[src/rtl/mc_pkg.sv]
// rtl/mc_pkg.sv - shared types and constants for the multicycle MIPS controller
// Purpose: state enum, opcode/funct constants, ALU control codes and mux select
//          encodings shared by mc_control_fsm and mc_alu_decoder.
// Ports:   none (package).
package mc_pkg;

  typedef enum logic [3:0] {
    S_FETCH  = 4'd0,
    S_DECODE = 4'd1,
    S_MEMADR = 4'd2,
    S_MEMRD  = 4'd3,
    S_MEMWB  = 4'd4,
    S_MEMWR  = 4'd5,
    S_EXEC   = 4'd6,
    S_ALUWB  = 4'd7,
    S_BRANCH = 4'd8,
    S_ADDIEX = 4'd9,
    S_ADDIWB = 4'd10,
    S_JUMP   = 4'd11
  } state_t;

  localparam logic [5:0] OP_LW    = 6'b100011;
  localparam logic [5:0] OP_SW    = 6'b101011;
  localparam logic [5:0] OP_RTYPE = 6'b000000;
  localparam logic [5:0] OP_BEQ   = 6'b000100;
  localparam logic [5:0] OP_ADDI  = 6'b001000;
  localparam logic [5:0] OP_J     = 6'b000010;

  localparam logic [5:0] FUNCT_ADD = 6'b100000;
  localparam logic [5:0] FUNCT_SUB = 6'b100010;
  localparam logic [5:0] FUNCT_AND = 6'b100100;
  localparam logic [5:0] FUNCT_OR  = 6'b100101;
  localparam logic [5:0] FUNCT_SLT = 6'b101010;

  localparam logic [2:0] ALU_ADD = 3'b010;
  localparam logic [2:0] ALU_SUB = 3'b110;
  localparam logic [2:0] ALU_AND = 3'b000;
  localparam logic [2:0] ALU_OR  = 3'b001;
  localparam logic [2:0] ALU_SLT = 3'b111;

  localparam logic [1:0] ALUOP_ADD   = 2'b00;
  localparam logic [1:0] ALUOP_SUB   = 2'b01;
  localparam logic [1:0] ALUOP_FUNCT = 2'b10;

  localparam logic [1:0] SRCB_B      = 2'b00;
  localparam logic [1:0] SRCB_FOUR   = 2'b01;
  localparam logic [1:0] SRCB_IMM    = 2'b10;
  localparam logic [1:0] SRCB_IMM_SH = 2'b11;

  localparam logic [1:0] PCSRC_ALU    = 2'b00;
  localparam logic [1:0] PCSRC_ALUOUT = 2'b01;
  localparam logic [1:0] PCSRC_JUMP   = 2'b10;

endpackage

[src/rtl/mc_control_fsm_if.sv]
// rtl/mc_control_fsm_if.sv - controller <-> datapath signal bundle
// Purpose: groups instruction fields, status inputs and all datapath controls.
// Ports (master = controller side):
//   in : op[5:0], funct[5:0], zero, mem_ready
//   out: pcen, irwrite, memwrite, mem_req, iord, regwrite, regdst, memtoreg,
//        alusrca, alusrcb[1:0], alucontrol[2:0], pcsrc[1:0], illegal_op,
//        state_dbg[3:0]
interface mc_control_fsm_if;

  logic [5:0] op;
  logic [5:0] funct;
  logic       zero;
  logic       mem_ready;

  logic       pcen;
  logic       irwrite;
  logic       memwrite;
  logic       mem_req;
  logic       iord;
  logic       regwrite;
  logic       regdst;
  logic       memtoreg;
  logic       alusrca;
  logic [1:0] alusrcb;
  logic [2:0] alucontrol;
  logic [1:0] pcsrc;
  logic       illegal_op;
  logic [3:0] state_dbg;

  modport master (
    input  op, funct, zero, mem_ready,
    output pcen, irwrite, memwrite, mem_req, iord, regwrite, regdst, memtoreg,
           alusrca, alusrcb, alucontrol, pcsrc, illegal_op, state_dbg
  );

  modport slave (
    output op, funct, zero, mem_ready,
    input  pcen, irwrite, memwrite, mem_req, iord, regwrite, regdst, memtoreg,
           alusrca, alusrcb, alucontrol, pcsrc, illegal_op, state_dbg
  );

endinterface

[src/rtl/mc_alu_decoder.sv]
// rtl/mc_alu_decoder.sv - ALU control decode from FSM aluop and funct field
// Purpose: aluop 00 -> add, 01 -> sub, 10 -> decode funct (unknown -> add).
// Ports:
//   aluop[1:0]      in  operation class from the FSM
//   funct[5:0]      in  instr[5:0]
//   alucontrol[2:0] out ALU operation code
module mc_alu_decoder
  import mc_pkg::*;
(
  input  logic [1:0] aluop,
  input  logic [5:0] funct,
  output logic [2:0] alucontrol
);

  always_comb begin
    alucontrol = ALU_ADD;
    case (aluop)
      ALUOP_ADD: alucontrol = ALU_ADD;
      ALUOP_SUB: alucontrol = ALU_SUB;
      ALUOP_FUNCT: begin
        case (funct)
          FUNCT_ADD: alucontrol = ALU_ADD;
          FUNCT_SUB: alucontrol = ALU_SUB;
          FUNCT_AND: alucontrol = ALU_AND;
          FUNCT_OR:  alucontrol = ALU_OR;
          FUNCT_SLT: alucontrol = ALU_SLT;
          default:   alucontrol = ALU_ADD;
        endcase
      end
      default: alucontrol = ALU_ADD;
    endcase
  end

endmodule

[src/rtl/mc_control_fsm.sv]
// rtl/mc_control_fsm.sv - multicycle MIPS main sequencing controller
// Purpose: steps each instruction through FETCH..JUMP and drives datapath
//          enables/selects; memory states stall on mem_ready.
// Ports:
//   clk    in  system clock, rising edge
//   rst_n  in  asynchronous active-low reset
//   bus    mc_control_fsm_if.master (op/funct/zero/mem_ready in, controls out)
// Parameter RESET_PC_HOLD: 1 forces all write enables low while rst_n is low.
module mc_control_fsm
  import mc_pkg::*;
#(
  parameter bit RESET_PC_HOLD = 1'b1
) (
  input  logic                  clk,
  input  logic                  rst_n,
  mc_control_fsm_if.master      bus
);

  state_t     state, next_state;

  logic       pcwrite;
  logic       branch;
  logic       irwrite_s;
  logic       memwrite_s;
  logic       mem_req_s;
  logic       regwrite_s;
  logic       illegal_s;
  logic       iord_s;
  logic       regdst_s;
  logic       memtoreg_s;
  logic       alusrca_s;
  logic [1:0] alusrcb_s;
  logic [1:0] aluop;
  logic [1:0] pcsrc_s;
  logic       alu_en;
  logic [2:0] alu_raw;
  logic       hold;

  always_ff @(posedge clk or negedge rst_n) begin
    if (!rst_n) state <= S_FETCH;
    else        state <= next_state;
  end

  always_comb begin
    next_state = state;
    pcwrite    = 1'b0;
    branch     = 1'b0;
    irwrite_s  = 1'b0;
    memwrite_s = 1'b0;
    mem_req_s  = 1'b0;
    regwrite_s = 1'b0;
    illegal_s  = 1'b0;
    iord_s     = 1'b0;
    regdst_s   = 1'b0;
    memtoreg_s = 1'b0;
    alusrca_s  = 1'b0;
    alusrcb_s  = SRCB_B;
    aluop      = ALUOP_ADD;
    pcsrc_s    = PCSRC_ALU;
    alu_en     = 1'b1;

    case (state)
      S_FETCH: begin
        mem_req_s = 1'b1;
        alusrcb_s = SRCB_FOUR;
        // Instruction load and PC+4 commit only on the cycle memory delivers.
        irwrite_s = bus.mem_ready;
        pcwrite   = bus.mem_ready;
        if (bus.mem_ready) next_state = S_DECODE;
      end
      S_DECODE: begin
        // Precompute branch target PC + (imm<<2) while decoding.
        alusrcb_s = SRCB_IMM_SH;
        case (bus.op)
          OP_LW, OP_SW: next_state = S_MEMADR;
          OP_RTYPE:     next_state = S_EXEC;
          OP_BEQ:       next_state = S_BRANCH;
          OP_ADDI:      next_state = S_ADDIEX;
          OP_J:         next_state = S_JUMP;
          default: begin
            illegal_s  = 1'b1;
            next_state = S_FETCH;
          end
        endcase
      end
      S_MEMADR: begin
        alusrca_s  = 1'b1;
        alusrcb_s  = SRCB_IMM;
        next_state = (bus.op == OP_SW) ? S_MEMWR : S_MEMRD;
      end
      S_MEMRD: begin
        mem_req_s = 1'b1;
        iord_s    = 1'b1;
        if (bus.mem_ready) next_state = S_MEMWB;
      end
      S_MEMWB: begin
        regwrite_s = 1'b1;
        memtoreg_s = 1'b1;
        next_state = S_FETCH;
      end
      S_MEMWR: begin
        mem_req_s  = 1'b1;
        iord_s     = 1'b1;
        memwrite_s = bus.mem_ready;
        if (bus.mem_ready) next_state = S_FETCH;
      end
      S_EXEC: begin
        alusrca_s  = 1'b1;
        aluop      = ALUOP_FUNCT;
        next_state = S_ALUWB;
      end
      S_ALUWB: begin
        regwrite_s = 1'b1;
        regdst_s   = 1'b1;
        next_state = S_FETCH;
      end
      S_BRANCH: begin
        alusrca_s  = 1'b1;
        aluop      = ALUOP_SUB;
        branch     = 1'b1;
        pcsrc_s    = PCSRC_ALUOUT;
        next_state = S_FETCH;
      end
      S_ADDIEX: begin
        alusrca_s  = 1'b1;
        alusrcb_s  = SRCB_IMM;
        next_state = S_ADDIWB;
      end
      S_ADDIWB: begin
        regwrite_s = 1'b1;
        next_state = S_FETCH;
      end
      S_JUMP: begin
        pcwrite    = 1'b1;
        pcsrc_s    = PCSRC_JUMP;
        next_state = S_FETCH;
      end
      default: begin
        // Encodings 12-15: everything quiet, including the ALU code.
        alu_en     = 1'b0;
        next_state = S_FETCH;
      end
    endcase
  end

  mc_alu_decoder u_alu_decoder (
    .aluop      (aluop),
    .funct      (bus.funct),
    .alucontrol (alu_raw)
  );

  // Reset gating is combinational so enables drop the instant rst_n falls,
  // before the state register has been observed at FETCH by anyone.
  assign hold = RESET_PC_HOLD & ~rst_n;

  assign bus.pcen       = (pcwrite | (branch & bus.zero)) & ~hold;
  assign bus.irwrite    = irwrite_s  & ~hold;
  assign bus.memwrite   = memwrite_s & ~hold;
  assign bus.mem_req    = mem_req_s  & ~hold;
  assign bus.regwrite   = regwrite_s & ~hold;
  assign bus.illegal_op = illegal_s  & ~hold;
  assign bus.iord       = iord_s;
  assign bus.regdst     = regdst_s;
  assign bus.memtoreg   = memtoreg_s;
  assign bus.alusrca    = alusrca_s;
  assign bus.alusrcb    = alusrcb_s;
  assign bus.alucontrol = alu_en ? alu_raw : 3'b000;
  assign bus.pcsrc      = pcsrc_s;
  assign bus.state_dbg  = state;

endmodule

[src/flat_wrapper.sv]
// flat-port wrapper written by rule: the top's interface ports become plain ports
module mc_control_fsm_flat import mc_pkg::*;
#(
  parameter bit RESET_PC_HOLD = 1'b1
)
  (clk, rst_n, bus_op, bus_funct, bus_zero, bus_mem_ready, bus_pcen, bus_irwrite, bus_memwrite, bus_mem_req, bus_iord, bus_regwrite, bus_regdst, bus_memtoreg, bus_alusrca, bus_alusrcb, bus_alucontrol, bus_pcsrc, bus_illegal_op, bus_state_dbg);
  mc_control_fsm_if bus_i ();
  input  logic clk;
  input  logic rst_n;
  input wire logic [$bits(bus_i.op)-1:0] bus_op;
  input wire logic [$bits(bus_i.funct)-1:0] bus_funct;
  input wire logic [$bits(bus_i.zero)-1:0] bus_zero;
  input wire logic [$bits(bus_i.mem_ready)-1:0] bus_mem_ready;
  output wire logic [$bits(bus_i.pcen)-1:0] bus_pcen;
  output wire logic [$bits(bus_i.irwrite)-1:0] bus_irwrite;
  output wire logic [$bits(bus_i.memwrite)-1:0] bus_memwrite;
  output wire logic [$bits(bus_i.mem_req)-1:0] bus_mem_req;
  output wire logic [$bits(bus_i.iord)-1:0] bus_iord;
  output wire logic [$bits(bus_i.regwrite)-1:0] bus_regwrite;
  output wire logic [$bits(bus_i.regdst)-1:0] bus_regdst;
  output wire logic [$bits(bus_i.memtoreg)-1:0] bus_memtoreg;
  output wire logic [$bits(bus_i.alusrca)-1:0] bus_alusrca;
  output wire logic [$bits(bus_i.alusrcb)-1:0] bus_alusrcb;
  output wire logic [$bits(bus_i.alucontrol)-1:0] bus_alucontrol;
  output wire logic [$bits(bus_i.pcsrc)-1:0] bus_pcsrc;
  output wire logic [$bits(bus_i.illegal_op)-1:0] bus_illegal_op;
  output wire logic [$bits(bus_i.state_dbg)-1:0] bus_state_dbg;
  assign bus_i.op = bus_op;
  assign bus_i.funct = bus_funct;
  assign bus_i.zero = bus_zero;
  assign bus_i.mem_ready = bus_mem_ready;
  assign bus_pcen = bus_i.pcen;
  assign bus_irwrite = bus_i.irwrite;
  assign bus_memwrite = bus_i.memwrite;
  assign bus_mem_req = bus_i.mem_req;
  assign bus_iord = bus_i.iord;
  assign bus_regwrite = bus_i.regwrite;
  assign bus_regdst = bus_i.regdst;
  assign bus_memtoreg = bus_i.memtoreg;
  assign bus_alusrca = bus_i.alusrca;
  assign bus_alusrcb = bus_i.alusrcb;
  assign bus_alucontrol = bus_i.alucontrol;
  assign bus_pcsrc = bus_i.pcsrc;
  assign bus_illegal_op = bus_i.illegal_op;
  assign bus_state_dbg = bus_i.state_dbg;
  mc_control_fsm #(.RESET_PC_HOLD(RESET_PC_HOLD)) u_core (.clk(clk), .rst_n(rst_n), .bus(bus_i));
endmodule
[config.mk]
export PLATFORM = asap7
export DESIGN_NAME = mc_control_fsm_flat
export DESIGN_NICKNAME = d
export VERILOG_FILES = /design/src/rtl/mc_pkg.sv /design/src/rtl/mc_control_fsm_if.sv /design/src/rtl/mc_alu_decoder.sv /design/src/rtl/mc_control_fsm.sv /design/src/flat_wrapper.sv
export SDC_FILE = /design/constraint.sdc
export NUM_CORES = 1
export LEC_CHECK = 0
export BUFFER_PORTS_ARGS = -buffer_cell BUFx4_ASAP7_75t_R
export CAP_MARGIN = 25
export CORE_ASPECT_RATIO = 0.9
export CORE_MARGIN = 1.2
export CORE_UTILIZATION = 51
export CORNER = BC
export CTS_BUF_LIST = BUFx16f_ASAP7_75t_R
export DETAILED_ROUTE_END_ITERATION = 8
export GPL_TIMING_DRIVEN = 0
export PLACE_DENSITY = 0.89
export SETUP_SLACK_MARGIN = 5.0
export SLEW_MARGIN = 20
export SYNTH_ARGS = -nofsm -noshare
export SYNTH_HDL_FRONTEND = slang
export SYNTH_HIERARCHICAL = 1
export SYNTH_MINIMUM_KEEP_SIZE = 0
export SYNTH_SLANG_ARGS = --single-unit
[constraint.sdc]
# times in ps, capacitances in fF
create_clock -name clk -period 340 [get_ports clk]
set_clock_uncertainty 10 [all_clocks]
set_input_delay 51 -clock clk [delete_from_list [all_inputs] [get_ports clk]]
set_output_delay 51 -clock clk [all_outputs]
set_load 2 [all_outputs]
### Yosys cells after proc, flatten, opt, wreduce, memory -nomap -nowiden

Index checks and enable logic that the tools add are counted.

* equal/unequal tests: 25
* multiplexer cells: 25
* bitwise gates (word level): 8
* reduce and logical (&&, ||, !) cells: 11

Operators by type and width (count)
* == test 6 bit, second input constant: 6
* case mux 4 bit (7 select lines): 1
* case mux 4 bit (5 select lines): 1
* == test 4 x 3 -> 1 bit, second input constant: 4
* == test 4 bit, second input constant: 4
* two-way mux 1 bit: 12
* two-way mux 4 bit: 3
* case mux 3 bit (4 select lines): 1
* OR reduction 12 bit: 1
* == test 4 x 2 -> 1 bit, second input constant: 2
* case mux 2 bit (2 select lines): 2
* bitwise AND 1 bit: 7
* == test 6 x 2 -> 1 bit, second input constant: 1
* == test 6 x 3 -> 1 bit, second input constant: 1
* == test 6 x 4 -> 1 bit, second input constant: 1
* zero test 6 bit: 1
* two-way mux 3 bit: 2
* != test 2 bit, second input constant: 3
* case mux 2 bit (3 select lines): 1
* case mux 3 bit (2 select lines): 1
* OR reduction 2 bit: 3
* OR reduction 3 bit: 2
* OR reduction 6 bit: 1
* == test 4 x 1 -> 1 bit, second input constant: 1
* 7 further kinds: 7

* register bits: 4
* output and inout port bits: 21
* logic and storage cells: 70

### Longest topological paths before layout

Gate-level depths: netlist of the first run.

* depth after elaboration: 5
* mapped depth: 7
* gate-level depth less buffers: 6

### By module

Netlist of the first run, hierarchy kept.

By module, submodules not included
* mc_control_fsm: times used 1, cells an instance 79, area an instance 8.748 um^2
* mc_alu_decoder: times used 1, cells an instance 15, area an instance 1.108 um^2

### Worst setup path after synthesis of the first run

Ideal clock, no wire load.

* path type: reg2out
* from: reg u_core.state[2] (netlist: u_core/bus.state_dbg[2])
* to: out bus_alucontrol[2]
* arrival: 179.4 ps
* path slack: 99.6 ps
* cell stages (with the launch flop): 7
* path buffers: 1
* cells stage by stage: DFFASRHQNx1 -> INVx2 -> AND4x1 -> BUFx2 -> AND4x1 -> AO32x2 -> OA21x2

* cells in the longest elaborated chain, start to end: 5
* elaborated cells between the ends (all ways): 19

RTL lines
* start, declared: RTL line mc_control_fsm.sv:19 `state_t state, next_state;`
* start signal, assigned: RTL line mc_control_fsm.sv:41 `else state <= next_state;`
* == test 4 bit / == test 4 x 3 -> 1 bit (equally long branches): RTL line mc_control_fsm.sv:62 `case (state)`
* case mux 2 bit (2 select lines) (*): RTL line mc_control_fsm.sv:62
* net u_core.aluop[1]: RTL line mc_control_fsm.sv:33 `logic [1:0] aluop;`
* == test 2 bit / == test 2 x 1 -> 1 bit (equally long branches): RTL line mc_alu_decoder.sv:17 `case (aluop)`
* case mux 3 bit (2 select lines) (*): RTL line mc_alu_decoder.sv:17
* net u_core.alu_raw[2]: RTL line mc_control_fsm.sv:36 `logic [2:0] alu_raw;`
* two-way mux 3 bit (*): RTL line mc_control_fsm.sv:167 `assign bus.alucontrol = alu_en ? alu_raw : 3'b000;`
* end, declared: RTL line flat_wrapper.sv:24 `output wire logic [$bits(bus_i.alucontrol)-1:0] bus_alucontrol;`

Mark *: on every way through the listed nets, which the timed path passes. The rest lies on a longest branch.

### Worst setup path in the final report of the first run

Same ends and word-level chain as after synthesis.

==> flow_summary.ini, run 1 <==
[critical_path]
r2r_slack_ps = 161
critPathMaxStageDelay_ps = 58
critPathBufInv = 3
crit_fanout = 6
path_class = reg2out
worstPathRequired_ps = 279
slowest_stage = DFFASRHQNx1
crit_arrival_ps = 237
critPathLaunchType = register
cp_common_cell = AND4x1
crit_chain = INVx2, AND4x1, BUFx2, AND4x1, AO32x2, OA21x2, BUFx4
end_kind = primary output
cp_top_family = flip-flops

[clocking]
cts_hold_buffers = 0
clock_sinks = 4
cts_max_level = 1
cts_buffers = 3
cts_buffer_depth = 2
cts_tree = built
clock_latency_ps = 26
postCtsSetupRepairBufs = 0
cts_resized = 0
clk_pin_slew_worst_paths_ps = 5
cts_root_buf = BUFx16f

[drt]
drt_iter0_drc = 14
drcViolationCount = 0
ant_nets = 0
wl_per_cell_um = 1.76
wirelength_um = 288
vias_per_cell = 6.28
firstDrtPassIters = 4
vias = 1030

[placement]
port_buffers = 36
place_inst = 161
hpwlAfterDp_um = 216
pre_cts_slack_ps = 74.1
routabilityCongestion = 0.499

[final_layout]
drive_above_1_share_pct = 53.7
largest_reg_flops = 4
final_cells = 164
area_delta_synth_final_pct = 56.7
fillers = 75
antenna_cells = 0
fin_nets = 154

[synth]
syn_area_per_cell_um2 = 0.105
ys_seq_elements = 4
yosys.area.top_type = DFFASRHQNx1
dominantRegCellSynth = DFFASRHQNx1
synthTopCellsByArea = DFFASRHQNx1 15%, AND3x1 9.8%, OA21x2 9.3%, AND2x2 8.0%, AND4x1 6.2%
synth_top_area_share_pct = 15.4
seq_area_frac_synth_pct = 15.4
yosys_warnings = 34
syn_area_um2 = 9.86
synthArstFlopShare_pct = 100
synth_cells = 94
synth_cell_types = 30

[sta]
maxSlewViolCount = 0
fin_setup_tns_ps = 0
worst_slack_ps = 41.8
finalSetupViolCount = 0
rsz0062_at_grt = no
tightest_slew_ps = 51.1
layout_min_cycle_time_ps = 298
period_share_pct = 87.7
fmax_ghz = 3.35
finalHoldViolations = 0
slew_headroom_pct = 84.0

[power_and_ir_drop]
p_leak_uw = 0.0113
pwr_density_cell_nw_per_um2 = 20900
vdd_drop_max_mv = 9.83

[global_route]
grt_usage_pct = 8.19
grt_max_degree = 11
grt_pass1_vias = 984
grt_pass1_wl_um = 475
grt_overflow = 0

[die]
rows = 14
pin_count = 37
core_area_um2 = 17.4
start_util_pct = 56.8
die_w_um = 7.03
fp.dieH_um = 6.57
dieArea_um2 = 46.2

[run]
maxCapViolCount = 0

[worst_hold_path]
hp-class = in2async

[status]
outcome = completed
-- report_power, final --
group          internal, µW  switching (µW)
Combinational           106            92.5
Sequential             23.1            5.97
Clock                  80.0            15.2
-- routing by layer --
metal | vias up | GRT usage, % | routed length, µm
M1 | 409 | - | -
M7 | - | 0 | 0
M4 | 21 | 3.05 | 29
M5 | 0 | 3.85 | 14
M2 | 512 | 15.9 | 104
M3 | 88 | 17.2 | 140
M6 | 0 | 0 | 0
-- worst paths after layout --
| check | from | cells after the start | end |
|---|---|---|---|
| worst max-delay path | u_core/bus.state_dbg[2]$_DFFE_PN0P_ | 7 | bus_alucontrol[2] |
| worst min-delay path | rst_n | 1 | u_core/bus.state_dbg[1]$_DFFE_PN0P_ |
| worst max register to register | u_core/bus.state_dbg[2]$_DFFE_PN0P_ | 4 | u_core/bus.state_dbg[1]$_DFFE_PN0P_ |
| worst min register to register | u_core/bus.state_dbg[1]$_DFFE_PN0P_ | 3 | u_core/bus.state_dbg[1]$_DFFE_PN0P_ |
| max in group asynchronous | rst_n | 1 | u_core/bus.state_dbg[3]$_DFFE_PN0P_ |
| min in group clk | bus_mem_ready | 4 | u_core/bus.state_dbg[2]$_DFFE_PN0P_ |
-- cell families after synthesis --
logic type | share of synthesized area (%)
AOI/OAI and AO/OA | 24.3
buffers and inverters | 13.3
and+or+nand+nor | 41.6
DFF | 15.4
other | 0.444
xor gates and xnor gates | 5.03
-- placed cells by master (no fill, tap or decap), drive strengths merged --
cell type / netlist / final
AO32: 3 / 3
AND4: 6 / 6
OR3: 3 / 3
AOI21: 1 / 1
AOI22: 1 / 1
OAI21: 1 / 1
TIEHI: 1 / 4
NAND3: 1 / 1
OR4: 3 / 3
BUF: 7 / 46
DFFASRHQN: 4 / 4
AO221: 1 / 1
OA21: 9 / 9
NAND2: 5 / 5
XNOR2: 1 / 1
NOR2: 3 / 3
AO22: 1 / 1
OR2: 1 / 1
AND3: 12 / 12
INV: 13 / 13
AND2: 9 / 9
AND5: 1 / 1
XOR2: 2 / 2
AO21: 5 / 5
-- stage by stage --
stage | area, µm² | total power (µW) | hold WS [ps] | util, %
3_3_place_gp | 14.5 | 224 | 46.4 | 83.4
4_1_cts | 15.4 | 323 | 16.5 | 89.0
6_report | 15.4 | 323 | 17.2 | 89.0
2_1_floorplan | 9.99 | 164 | 24.1 | -
3_5_place_dp | 14.5 | 226 | 46.8 | 83.4
5_1_grt | 15.4 | 334 | 16.3 | 89.0
-- Yosys cell counts, types with 2 or more instances --
cell type    count
AND2x2           9
AND3x1          11
AND4x1           6
AO21x1           5
AO32x1           2
BUFx2            4
BUFx6f           2
DFFASRHQNx1      4
INVx1           10
INVx2            3
NAND2x1          5
NOR2x1           3
OA21x2           9
OR3x1            3
OR4x1            3
-- layout make-up --
class | instances | area [µm²] | area share (%)
flip-flops and latches | 4 | 1.52 | 9.82
inverters | 13 | 0.612 | 3.97
tie cells | 4 | 0.175 | 1.13
plain buffers | 7 | 0.700 | 4.53
well taps | 28 | 0.816 | 5.29
multi-input cells | 69 | 6.98 | 45.2
repair buffers | 36 | 3.67 | 23.8
clock buffers | 3 | 0.962 | 6.23
No activity file was read; power rests on OpenSTA's default activity.
==> run 2: changes to the inputs <==
BUFFER_PORTS_ARGS = -buffer_cell BUFx2_ASAP7_75t_R   (was -buffer_cell BUFx4_ASAP7_75t_R)
GPL_ROUTABILITY_DRIVEN = 0   (was default)
==> flow_summary.ini, run 2 (synthesis results as in run 1) <==
[die]
die_w_um = 7.03
core_area_um2 = 17.4
pin_count = 37
dieArea_um2 = 46.2
fp.dieH_um = 6.57
rows = 14
start_util_pct = 56.8

[global_route]
grt_pass1_wl_um = 478
grt_max_degree = 11
grt_overflow = 0
grt_usage_pct = 8.17
grt_pass1_vias = 1033

[final_layout]
drive_above_1_share_pct = 53.7
fin_nets = 154
multi_input_area_um2 = 6.98
fillers = 104
seq_area_um2 = 1.52
area_delta_synth_final_pct = 46.0
final_common_cell = BUFx2
layout_common_cells = 40 x BUFx2, 11 x AND3x1, 10 x INVx1
largest_reg_flops = 4
antenna_cells = 0
fin_util_pct = 82.9

[drt]
vias_per_cell = 6.35
vias = 1042
wl_per_cell_um = 1.79
drt_iter0_drc = 19
drcViolationCount = 0
ant_nets = 0
firstDrtPassIters = 3
wirelength_um = 294

[clocking]
cts_tree = built
postCtsSetupRepairBufs = 0
cts_hold_buffers = 0
cts_buffers = 3
clock_sinks = 4
cts_resized = 0
cts_root_buf = BUFx16f
cts_buffer_depth = 2
clk_pin_slew_worst_paths_ps = 5
cts_max_level = 1
clock_latency_ps = 26

[placement]
port_buffers = 36
pre_cts_slack_ps = 78.8
hpwlAfterDp_um = 231

[power_and_ir_drop]
fin_total_pwr_uw = 305
power_frac_seq_pct = 9.6
pwr_density_cell_nw_per_um2 = 21200
p_leak_uw = 0.0100
power_frac_clock_pct = 31.0
switching_power_uw = 113
vdd_drop_max_mv = 9.60
intPower_uw = 192
pwr-share-comb_pct = 59.4
swShare_pct = 37.0

[sta]
worst_slack_ps = 47.9
holdWs_ps = 16.3
rsz0062_at_grt = no
layout_min_cycle_time_ps = 292
tightest_slew_ps = 51.4
period_share_pct = 85.9
fin_setup_tns_ps = 0
maxSlewViolCount = 0
finalSetupViolCount = 0
finalHoldViolations = 0
slew_headroom_pct = 83.9
fmax_ghz = 3.42

[critical_path]
regToRegStartpoint = u_core/bus.state_dbg[2]$_DFFE_PN0P_
cp_top_family = flip-flops
crit_start = u_core/bus.state_dbg[2]$_DFFE_PN0P_
crit_chain = INVx2, AND4x1, BUFx2, AND4x1, AO32x2, OA21x2, BUFx2
critPathMaxStageDelay_ps = 58
worstPathRequired_ps = 279
path_class = reg2out
worstSetupPathDepth = 7
critPathLaunchType = register
crit_fanout = 6
crit_arrival_ps = 231
r2r_slack_ps = 159
end_kind = primary output
r2r_end = u_core/bus.state_dbg[1]$_DFFE_PN0P_
slowest_stage = DFFASRHQNx1
r2r_cells = 4
critPathBufInv = 3

[status]
outcome = completed

[run]
maxCapViolCount = 0

[worst_hold_path]
hp-class = in2async
==> run 2: cell types whose count changed in the layout (fill, tap and decap cells not counted) <==
cell | previous run | this run
BUFx2 | 4 | 40
BUFx4 | 36 | 0
==> run 2: area by class of cell <==
type | instances | share of cell area [%]
Timing Repair Buffer | 36 | 18.2
Buffer | 7 | 4.86
Tie cell | 4 | 1.22
Multi-Input combinational cell | 69 | 48.5
Clock buffer | 3 | 6.69
Inverter | 13 | 4.26
Tap cell | 28 | 5.67
Sequential cell | 4 | 10.5
==> run 2: through the flow <==
step,instance area (µm²),std cells
after floorplan,9.99,97
after global placement,13.4,161
after detailed placement,13.4,161
after CTS,14.4,164
after global routing,14.4,164
final,14.4,164
==> run 2: power groups by stage <==
stage | Sequential [µW] | Clock, µW | Combinational, µW
finish | 29.2 | 94.5 | 181
global placement | 29.1 | 0 | 177
CTS | 29.1 | 94.8 | 181
floorplan | 28.3 | 0 | 135
global route | 29.5 | 96.3 | 189
detailed placement | 29.3 | 0 | 179
==> run 2: worst register-to-register path, delay by kind of cell (launching register included) <==
kind	cells	stage delay, ps
flops	1	58
compound gates	3	79
xor+xnor	1	29
==> run 2: worst max-delay path by stage <==
stage | to | slack [ps]
2_1_floorplan | bus_alucontrol[2] | 100
3_3_place_gp | bus_alucontrol[2] | 80
3_5_place_dp | bus_alucontrol[2] | 79
4_1_cts | bus_alucontrol[2] | 50
5_1_grt | bus_alucontrol[2] | 44
6_report | bus_alucontrol[2] | 48
==> run 2: layer usage <==
metal / share of wire [%] / wire, µm / global-route usage [%] / up-vias
M6: 0 / 0 / 0 / 0
M5: 3.1 / 9 / 2.35 / 0
M4: 11 / 32 / 2.79 / 16
M7: 0 / 0 / 0 / -
M2: 32 / 93 / 15.5 / 541
M1: - / - / - / 409
M3: 54 / 159 / 18.7 / 76
==> run 3: changes to the inputs <==
CORE_ASPECT_RATIO = default   (was 0.9)
SKIP_CTS_REPAIR_TIMING = 1   (was default)
==> flow_summary.ini, run 3 (synthesis results as in run 1) <==
[run]
maxCapViolCount = 0

[final_layout]
largest_reg_flops = 4
fin_nets = 154
final_common_cell = BUFx2
fillers = 94
final_cells = 166
layout_common_cells = 40 x BUFx2, 11 x AND3x1, 10 x INVx1
area_delta_synth_final_pct = 46.6
seq_area_um2 = 1.52
antenna_cells = 0
drive_above_1_share_pct = 53.7
fin_util_pct = 82.6
multi_input_area_um2 = 6.98

[drt]
vias = 1033
wirelength_um = 285
firstDrtPassIters = 3
drt_iter0_drc = 27
ant_nets = 0
drcViolationCount = 0
wl_per_cell_um = 1.72
vias_per_cell = 6.22

[critical_path]
regToRegStartpoint = u_core/bus.state_dbg[2]$_DFFE_PN0P_
r2r_slack_ps = 161
critPathLaunchType = register
path_class = reg2out
crit_start = u_core/bus.state_dbg[2]$_DFFE_PN0P_
crit_fanout = 6
end_kind = primary output
r2r_end = u_core/bus.state_dbg[1]$_DFFE_PN0P_
crit_arrival_ps = 229
worstPathRequired_ps = 279
r2r_cells = 4

[power_and_ir_drop]
p_leak_uw = 0.0100
pwr_density_cell_nw_per_um2 = 21000
vdd_drop_max_mv = 12.3

[global_route]
grt_pass1_wl_um = 468
grt_pass1_vias = 1042
grt_usage_pct = 8.12
grt_overflow = 0
grt_max_degree = 11

[sta]
rsz0062_at_grt = no
period_share_pct = 85.3
slew_headroom_pct = 84.7
tightest_slew_ps = 48.8
worst_slack_ps = 49.9
fmax_ghz = 3.45
finalHoldViolations = 0
layout_min_cycle_time_ps = 290
fin_setup_tns_ps = 0
finalSetupViolCount = 0
maxSlewViolCount = 0

[die]
fp.dieH_um = 6.80
rows = 15
start_util_pct = 56.3
pin_count = 37
core_area_um2 = 17.5
dieArea_um2 = 46.2
die_w_um = 6.80

[clocking]
clock_sinks = 4
cts_tree = built
clock_latency_ps = 26
cts_root_buf = BUFx16f
cts_buffer_depth = 2
clk_pin_slew_worst_paths_ps = 5
cts_max_level = 1
cts_buffers = 3

[status]
outcome = completed

[placement]
pre_cts_slack_ps = 79.3
port_buffers = 36
place_inst = 163
hpwlAfterDp_um = 222

[worst_hold_path]
hp-class = in2async
run 3: worst max path at each step:
stage	endpoint	slack [ps]	cells after the start
6_report	bus_alucontrol[2]	50	7
5_1_grt	bus_alucontrol[2]	46	7
4_1_cts	bus_alucontrol[2]	52	7
3_5_place_dp	bus_alucontrol[2]	79	7
3_3_place_gp	bus_alucontrol[2]	81	7
2_1_floorplan	bus_alucontrol[2]	100	6
run 3: cell type report:
class	instances	share of cell area, %
Clock buffer	3	6.66
Sequential cell	4	10.5
Timing Repair Buffer	36	18.2
Tap cell	30	6.05
Multi-Input combinational cell	69	48.3
Tie cell	4	1.21
Buffer	7	4.84
Inverter	13	4.24
run 3: routing by layer:
layer,GRT usage (%),routed length [µm]
M6,0,0
M2,15.3,92
M5,2.74,13
M7,0,0
M4,3.14,33
M3,18.0,145
run 3: stage by stage:
stage	power, µW	hold WS [ps]	instance area, µm²
floorplan	164	24.1	9.99
global placement	206	46.3	13.5
detailed placement	208	46.3	13.5
CTS	304	16.4	14.4
global route	314	16.6	14.4
finish	304	16.7	14.4
run 3: power by group:
group | leakage (µW) | switching (µW) | internal [µW]
combinational | 0.00863 | 92.0 | 88.8
clock | 0.000978 | 14.0 | 80.0
sequential | 0.000429 | 5.87 | 23.1
total | 0.0100 | 112 | 192
run 3: worst max-delay path, cell delays in order, from the launching register on:
cell and delay, ps:
DFFASRHQNx1 57, INVx2 20, AND4x1 24, BUFx2 18
AND4x1 29, AO32x2 23, OA21x2 15, BUFx2 14
